<file path="src/rtl/gba_irq_ctrl_pkg.sv">
`default_nettype none
// ============================================================================
// Module   : gba_irq_pkg
// Brief    : Shared types and constants for the GBA interrupt controller.
// Revision : 1.0 - initial release
// ============================================================================
package gba_irq_pkg;

  localparam int IRQ_NUM_SRC = 14;

  typedef enum logic [3:0] {
    IRQ_VBLANK  = 4'd0,
    IRQ_HBLANK  = 4'd1,
    IRQ_VCOUNT  = 4'd2,
    IRQ_TIMER0  = 4'd3,
    IRQ_TIMER1  = 4'd4,
    IRQ_TIMER2  = 4'd5,
    IRQ_TIMER3  = 4'd6,
    IRQ_SERIAL  = 4'd7,
    IRQ_DMA0    = 4'd8,
    IRQ_DMA1    = 4'd9,
    IRQ_DMA2    = 4'd10,
    IRQ_DMA3    = 4'd11,
    IRQ_KEYPAD  = 4'd12,
    IRQ_GAMEPAK = 4'd13
  } irq_idx_e;

  // Offsets from the I/O base 0x0400_0000
  localparam logic [11:0] IRQ_IE_OFS  = 12'h200;
  localparam logic [11:0] IRQ_IF_OFS  = 12'h202;
  localparam logic [11:0] IRQ_IME_OFS = 12'h208;

  typedef enum logic [0:0] {
    RUN  = 1'b0,
    HALT = 1'b1
  } halt_state_e;

  function automatic logic [15:0] be_mask(input logic [1:0] be);
    return {{8{be[1]}}, {8{be[0]}}};
  endfunction

endpackage
`default_nettype wire

</file>
<file path="src/rtl/gba_irq_ctrl_if.sv">
`default_nettype none
// ============================================================================
// Module   : gba_irq_ctrl_if
// Brief    : Source, MMIO write/readback and CPU-side signals of the IRQ block.
// Revision : 1.0 - initial release
// ============================================================================
interface gba_irq_ctrl_if #(
  parameter int NUM_SRC = gba_irq_pkg::IRQ_NUM_SRC
);
  logic [NUM_SRC-1:0] irq_src;
  logic               wr_ie;
  logic               wr_if;
  logic               wr_ime;
  logic [15:0]        wr_data;
  logic [1:0]         wr_be;
  logic               halt_req;
  logic [15:0]        reg_IE;
  logic [15:0]        reg_IF;
  logic [15:0]        reg_IME;
  logic               irq;
  logic               halted;

  modport master (
    output irq_src, wr_ie, wr_if, wr_ime, wr_data, wr_be, halt_req,
    input  reg_IE, reg_IF, reg_IME, irq, halted
  );

  modport slave (
    input  irq_src, wr_ie, wr_if, wr_ime, wr_data, wr_be, halt_req,
    output reg_IE, reg_IF, reg_IME, irq, halted
  );
endinterface
`default_nettype wire

</file>
<file path="src/rtl/gba_irq_ctrl_edge_detect.sv">
`default_nettype none
// ============================================================================
// Module   : irq_edge_detect
// Brief    : Per-source history register and IRQ event generation.
// Revision : 1.0 - initial release
// ============================================================================
module irq_edge_detect #(
  parameter int NUM_SRC  = 14,
  parameter int SRC_EDGE = 1
) (
  input  wire logic               clk,
  input  wire logic               rst,
  input  wire logic [NUM_SRC-1:0] src,
  output logic      [NUM_SRC-1:0] ev
);

  logic [NUM_SRC-1:0] prev_q, prev_d;
  logic               armed_q, armed_d;

  always_comb begin
    prev_d  = src;
    armed_d = 1'b1;
  end

  always_ff @(posedge clk) begin
    if (rst) begin
      prev_q  <= '0;
      armed_q <= 1'b0;
    end else begin
      prev_q  <= prev_d;
      armed_q <= armed_d;
    end
  end

  generate
    if (SRC_EDGE != 0) begin : g_edge
      // First cycle after reset only loads history, so a source already high
      // when reset drops is not mistaken for a fresh edge.
      assign ev = armed_q ? (src & ~prev_q) : '0;
    end else begin : g_level
      logic unused_hist;
      assign unused_hist = ^{prev_q, armed_q};
      assign ev          = src;
    end
  endgenerate

endmodule
`default_nettype wire

</file>
<file path="src/rtl/gba_irq_ctrl.sv">
`default_nettype none
// ============================================================================
// Module   : gba_irq_ctrl
// Brief    : GBA IE/IF/IME registers, registered IRQ line and optional HALT gate.
//            Define GBA_IRQ_HALT_EN to build the RUN/HALT clock-gate FSM.
// Revision : 1.0 - initial release
// ============================================================================
module gba_irq_ctrl
  import gba_irq_pkg::*;
#(
  parameter int NUM_SRC  = IRQ_NUM_SRC,
  parameter int SRC_EDGE = 1
) (
  input wire logic      clock_16,
  input wire logic      reset,
  gba_irq_ctrl_if.slave bus
);

  logic [NUM_SRC-1:0] ev;
  logic [NUM_SRC-1:0] wr_mask, wr_val, clr;
  logic [NUM_SRC-1:0] ie_q, ie_d, if_q, if_d;
  logic               ime_q, ime_d, irq_q, irq_d;
  logic [15:0]        be_m;

  irq_edge_detect #(
    .NUM_SRC  (NUM_SRC),
    .SRC_EDGE (SRC_EDGE)
  ) u_edge (
    .clk (clock_16),
    .rst (reset),
    .src (bus.irq_src),
    .ev  (ev)
  );

  always_comb begin
    be_m    = be_mask(bus.wr_be);
    wr_mask = be_m[NUM_SRC-1:0];
    wr_val  = bus.wr_data[NUM_SRC-1:0] & wr_mask;
    clr     = bus.wr_if ? wr_val : '0;
    // New events win over a same-cycle write-1-to-clear
    if_d    = (if_q & ~clr) | ev;
    ie_d    = bus.wr_ie ? ((ie_q & ~wr_mask) | wr_val) : ie_q;
    ime_d   = (bus.wr_ime && bus.wr_be[0]) ? bus.wr_data[0] : ime_q;
    irq_d   = ime_q & (|(ie_q & if_q));
  end

  always_ff @(posedge clock_16) begin
    if (reset) begin
      ie_q  <= '0;
      if_q  <= '0;
      ime_q <= 1'b0;
      irq_q <= 1'b0;
    end else begin
      ie_q  <= ie_d;
      if_q  <= if_d;
      ime_q <= ime_d;
      irq_q <= irq_d;
    end
  end

  assign bus.reg_IE  = 16'(ie_q);
  assign bus.reg_IF  = 16'(if_q);
  assign bus.reg_IME = {15'b0, ime_q};
  assign bus.irq     = irq_q;

  logic unused_wr;
  assign unused_wr = ^{be_m, bus.wr_data};

`ifdef GBA_IRQ_HALT_EN
  halt_state_e state_q;
  logic        halted_q;

  // Wake looks at next-cycle IF so halted drops on the edge the IF bit lands
  always_ff @(posedge clock_16) begin
    if (reset) begin
      state_q  <= RUN;
      halted_q <= 1'b0;
    end else begin
      case (state_q)
        RUN: begin
          if (bus.halt_req) begin
            state_q  <= HALT;
            halted_q <= 1'b1;
          end
        end
        HALT: begin
          if (|(ie_q & if_d)) begin
            state_q  <= RUN;
            halted_q <= 1'b0;
          end
        end
        default: begin
          state_q  <= RUN;
          halted_q <= 1'b0;
        end
      endcase
    end
  end

  assign bus.halted = halted_q;
`else
  logic unused_halt;
  assign unused_halt = bus.halt_req;
  assign bus.halted  = 1'b0;
`endif

endmodule
`default_nettype wire

</file>
<file path="src/flat_wrapper.sv">
// flat-port wrapper written by rule: the top's interface ports become plain ports
module gba_irq_ctrl_flat import gba_irq_pkg::*;
#(
  parameter int NUM_SRC  = IRQ_NUM_SRC,
  parameter int SRC_EDGE = 1
)
  (clock_16, reset, bus_irq_src, bus_wr_ie, bus_wr_if, bus_wr_ime, bus_wr_data, bus_wr_be, bus_halt_req, bus_reg_IE, bus_reg_IF, bus_reg_IME, bus_irq, bus_halted);
  gba_irq_ctrl_if #(.NUM_SRC(NUM_SRC)) bus_i ();
  input wire logic clock_16;
  input wire logic reset;
  input wire logic [$bits(bus_i.irq_src)-1:0] bus_irq_src;
  input wire logic [$bits(bus_i.wr_ie)-1:0] bus_wr_ie;
  input wire logic [$bits(bus_i.wr_if)-1:0] bus_wr_if;
  input wire logic [$bits(bus_i.wr_ime)-1:0] bus_wr_ime;
  input wire logic [$bits(bus_i.wr_data)-1:0] bus_wr_data;
  input wire logic [$bits(bus_i.wr_be)-1:0] bus_wr_be;
  input wire logic [$bits(bus_i.halt_req)-1:0] bus_halt_req;
  output wire logic [$bits(bus_i.reg_IE)-1:0] bus_reg_IE;
  output wire logic [$bits(bus_i.reg_IF)-1:0] bus_reg_IF;
  output wire logic [$bits(bus_i.reg_IME)-1:0] bus_reg_IME;
  output wire logic [$bits(bus_i.irq)-1:0] bus_irq;
  output wire logic [$bits(bus_i.halted)-1:0] bus_halted;
  assign bus_i.irq_src = bus_irq_src;
  assign bus_i.wr_ie = bus_wr_ie;
  assign bus_i.wr_if = bus_wr_if;
  assign bus_i.wr_ime = bus_wr_ime;
  assign bus_i.wr_data = bus_wr_data;
  assign bus_i.wr_be = bus_wr_be;
  assign bus_i.halt_req = bus_halt_req;
  assign bus_reg_IE = bus_i.reg_IE;
  assign bus_reg_IF = bus_i.reg_IF;
  assign bus_reg_IME = bus_i.reg_IME;
  assign bus_irq = bus_i.irq;
  assign bus_halted = bus_i.halted;
  gba_irq_ctrl #(.NUM_SRC(NUM_SRC), .SRC_EDGE(SRC_EDGE)) u_core (.clock_16(clock_16), .reset(reset), .bus(bus_i));
endmodule
</file>
<file path="config.mk">
export PLATFORM = asap7
export DESIGN_NAME = gba_irq_ctrl_flat
export DESIGN_NICKNAME = d
export VERILOG_FILES = /design/src/rtl/gba_irq_ctrl_pkg.sv /design/src/rtl/gba_irq_ctrl_if.sv /design/src/rtl/gba_irq_ctrl_edge_detect.sv /design/src/rtl/gba_irq_ctrl.sv /design/src/flat_wrapper.sv
export SDC_FILE = /design/constraint.sdc
export NUM_CORES = 1
export LEC_CHECK = 0
export ABC_AREA = 1
export ABC_CLOCK_PERIOD_IN_PS = 140
export BUFFER_PORTS_ARGS = -buffer_cell BUFx2_ASAP7_75t_R
export CAP_MARGIN = 20
export CORE_UTILIZATION = 50
export CORNER = BC
export DETAILED_ROUTE_END_ITERATION = 16
export PLACE_DENSITY = 0.86
export SLEW_MARGIN = 20
export SYNTH_ARGS = -nofsm -noshare
export SYNTH_HDL_FRONTEND = slang
export SYNTH_SLANG_ARGS = --single-unit
</file>
<file path="constraint.sdc">
# times in ps, capacitances in fF
create_clock -name clock_16 -period 140 [get_ports clock_16]
set_input_delay 28 -clock clock_16 [delete_from_list [all_inputs] [get_ports clock_16]]
set_output_delay 28 -clock clock_16 [all_outputs]
set_load 1 [all_outputs]
</file>
==> results.md <==
* Slew Limit Headroom at 85.5%
* Core box area at 55.1 um^2
* Routed wl M3 at 270 um
* Inserted Diodes at 0
* Syn Area/Cell at 0.126 um^2
* Area Growth Syn to Fin at 31.6%
* Setup ws final at 0.791 ps
* Final setup viols at 0
* Critical register-to-register path startpoint: u_core.if_q[4]
* Asr flop ratio synth at 0%
* Prevailing post-synth register cell: DFFHQNx1
* CTS tree: done
* RSZ-0062 raised after global routing: yes
* Final Hold Fails at 0
* Die ar. at 92.8 um^2
* Port bufs at 64
* Commonest non-fill, non-tap cell in the layout: BUFx2
* Avg WL per Cell at 1.46 um
* Total power at 1.03 mW
* Hold_sp: bus_wr_data[10]
* Fin crit period at 139 ps
* CTS root buf: BUFx2
* Die Y-Extent at 9.63 um
* Worst setup EP type: output pin
* Std-Cell Rows at 27
* Startpoint Class: flip-flop
* First-pass GRT wire length at 893 um
* DRT iter0 DRCs at 49
* Yosys cell types at 19
* DRT Pass-1 Iters at 2
* Fraction of layout cells with a size suffix above 1 at 50.4%
* Die width at 9.63 um
* CTS H-tree depth at 2
* Clk sinks at 45
* Via density per instance at 5.46
* M4 wire length at 59 um
* DR DRC count at 0
* Mapped Area at 29.1 um^2
* F_max at 7180 MHz
* Crit Path Max Fanout at 3
* Worst Setup Slack post-DPL at 21.7 ps
* Post-route clock period utilization at 99.4%
* Remaining Overflow, GRT at 0
* Area contributors post-synth: DFFHQNx1 45%, OA21x2 12%, AOI21x1 9.2%
* Drt total wl at 572 um
* CP Data Required Time at 112 ps
* Maxcap violations at 0
* NumNets Final at 376
* Leakage at 23.7 nW
* Register bit count reported by yosys at 45
* Register clock-pin slew on the reported worst setup and hold paths at 29 ps
* Worst-Margin Slew at 46.4 ps
* Area leader, netlist: DFFHQNx1
* Pwr Density at 26900 mW/mm^2
* Worst Skew at 3.78 ps
* Antenna-violating nets left at 0
* Yosys top cell area share at 45.0%
* Crit. Startpoint: u_core.if_q[13]
* Sequential area share after synthesis at 45.0%
* Largest net degree at the start of global routing at 38
* Arr. time, crit path at 111 ps
* Gate Count Post-Synth at 231
* Status: completed
* Via count at 2147
* Starting Density at 52.9%
* Worst-skew pair later-pin latency at 40 ps
* Min-delay worst type: in2reg
* DPL Wire Length at 417 um
* DRT M2 WL at 196 um
* Most frequent cells in the layout: 69 x BUFx2, 45 x DFFHQNx1, 44 x BUFx3, 39 x INVx1, 34 x OA21x2
* GPL Wtd Cong at 0.540
* All-Layer GR Usage at 7.62%
* # IOs at 88
* Setup CP Type: reg2out
* Vias in the first global route at 2144
* Max Slew Vio Count at 0
* CTS buffer count at 5
* Fillers at 289
* Yosys warns at 1
* Max Root-Sink Buffers at 2
* VDD IR max at 5.97 mV
==> layout make-up <==
type | instances | area (um^2) | area share [%]
repair buffers | 108 | 8.51 | 22.2
inverters | 41 | 1.87 | 4.87
flip-flops and latches | 45 | 13.1 | 34.2
tie cells | 20 | 0.875 | 2.28
well taps | 54 | 1.57 | 4.11
multi-input cells | 117 | 11.5 | 30.1
clock buffers | 8 | 0.831 | 2.17
==> state kept, by name, summed over array words and instances, names as in the netlist <==
register	count
u_core.ime_q	1
u_core.u_edge.prev_q	14
u_core.u_edge.armed_q	1
u_core.if_q	14
u_core.bus.irq	1
u_core.ie_q	14
==> what timing repair did <==
| item | CTS | global route |
|---|---|---|
| setup endpoints to repair | 19 | 16 |
| setup buffers | 17 | 12 |
| pin swaps | 0 | 0 |
| gates resized for setup | 2 | 12 |
| hold buffers | 14 | 0 |
| endpoints found under the hold margin | 14 | 0 |
==> cells by family after synthesis <==
family	count (synthesis)	synth area share (%)
other	1	0.150
AOI/OAI and AO/OA	59	22.0
DFF	45	45.0
buffers and inverters	68	15.2
and+or+nand+nor	58	17.6
==> per-layer routing <==
| metal | share of wire, % | track usage [%] |
|---|---|---|
| M3 | 47 | 15.8 |
| M5 | 8.2 | 3.69 |
| M2 | 34 | 14.7 |
| M4 | 10 | 3.08 |
| M7 | 0 | 0 |
| M6 | 0 | 0 |
==> metrics by stage <==
stage / setup TNS (ps) / utilization [%] / cell area [um^2] / std cells / hold WS, ps
after floorplan: 0 / - / 30.0 / 250 / 30.2
after global placement: 0 / 61.2 / 33.7 / 342 / 43.1
after detailed placement: 0 / 61.2 / 33.7 / 342 / 43.1
after CTS: -1.64 / 67.3 / 37.1 / 381 / 1.24
after global routing: -27.4 / 69.6 / 38.3 / 393 / 0.632
final: 0 / 69.6 / 38.3 / 393 / 1.88
==> Yosys cell counts (2+ instances only) <==
master,instances
AND2x2,17
AND3x1,14
BUFx6f,2
NOR2x1,20
INVx1,39
AOI21x1,23
NAND2x1,6
BUFx12f,2
DFFHQNx1,45
OA21x2,34
BUFx2,21
==> where the power goes <==
group | switching (mW) | internal (mW) | total [mW]
Clock | 0.155 | 0.131 | 0.286
Sequential | 0.0152 | 0.512 | 0.527
Combinational | 0.0964 | 0.120 | 0.216
Total | 0.267 | 0.763 | 1.03
==> critical path: stages, from the launching register on <==
cell and delay, ps:
DFFHQNx1 47, INVx1 11, BUFx3 14
==> path summary, 6_finish.rpt <==
check / endpoint / slack, ps / cells after the start
max: bus_reg_IF[13] / 0.8 / 2
min: u_core.ie_q[10] / 2 / 2
max reg2reg: u_core.bus.irq / 21 / 6
min reg2reg: u_core.if_q[11] / 47 / 2
(Power assumes the default switching activity.)
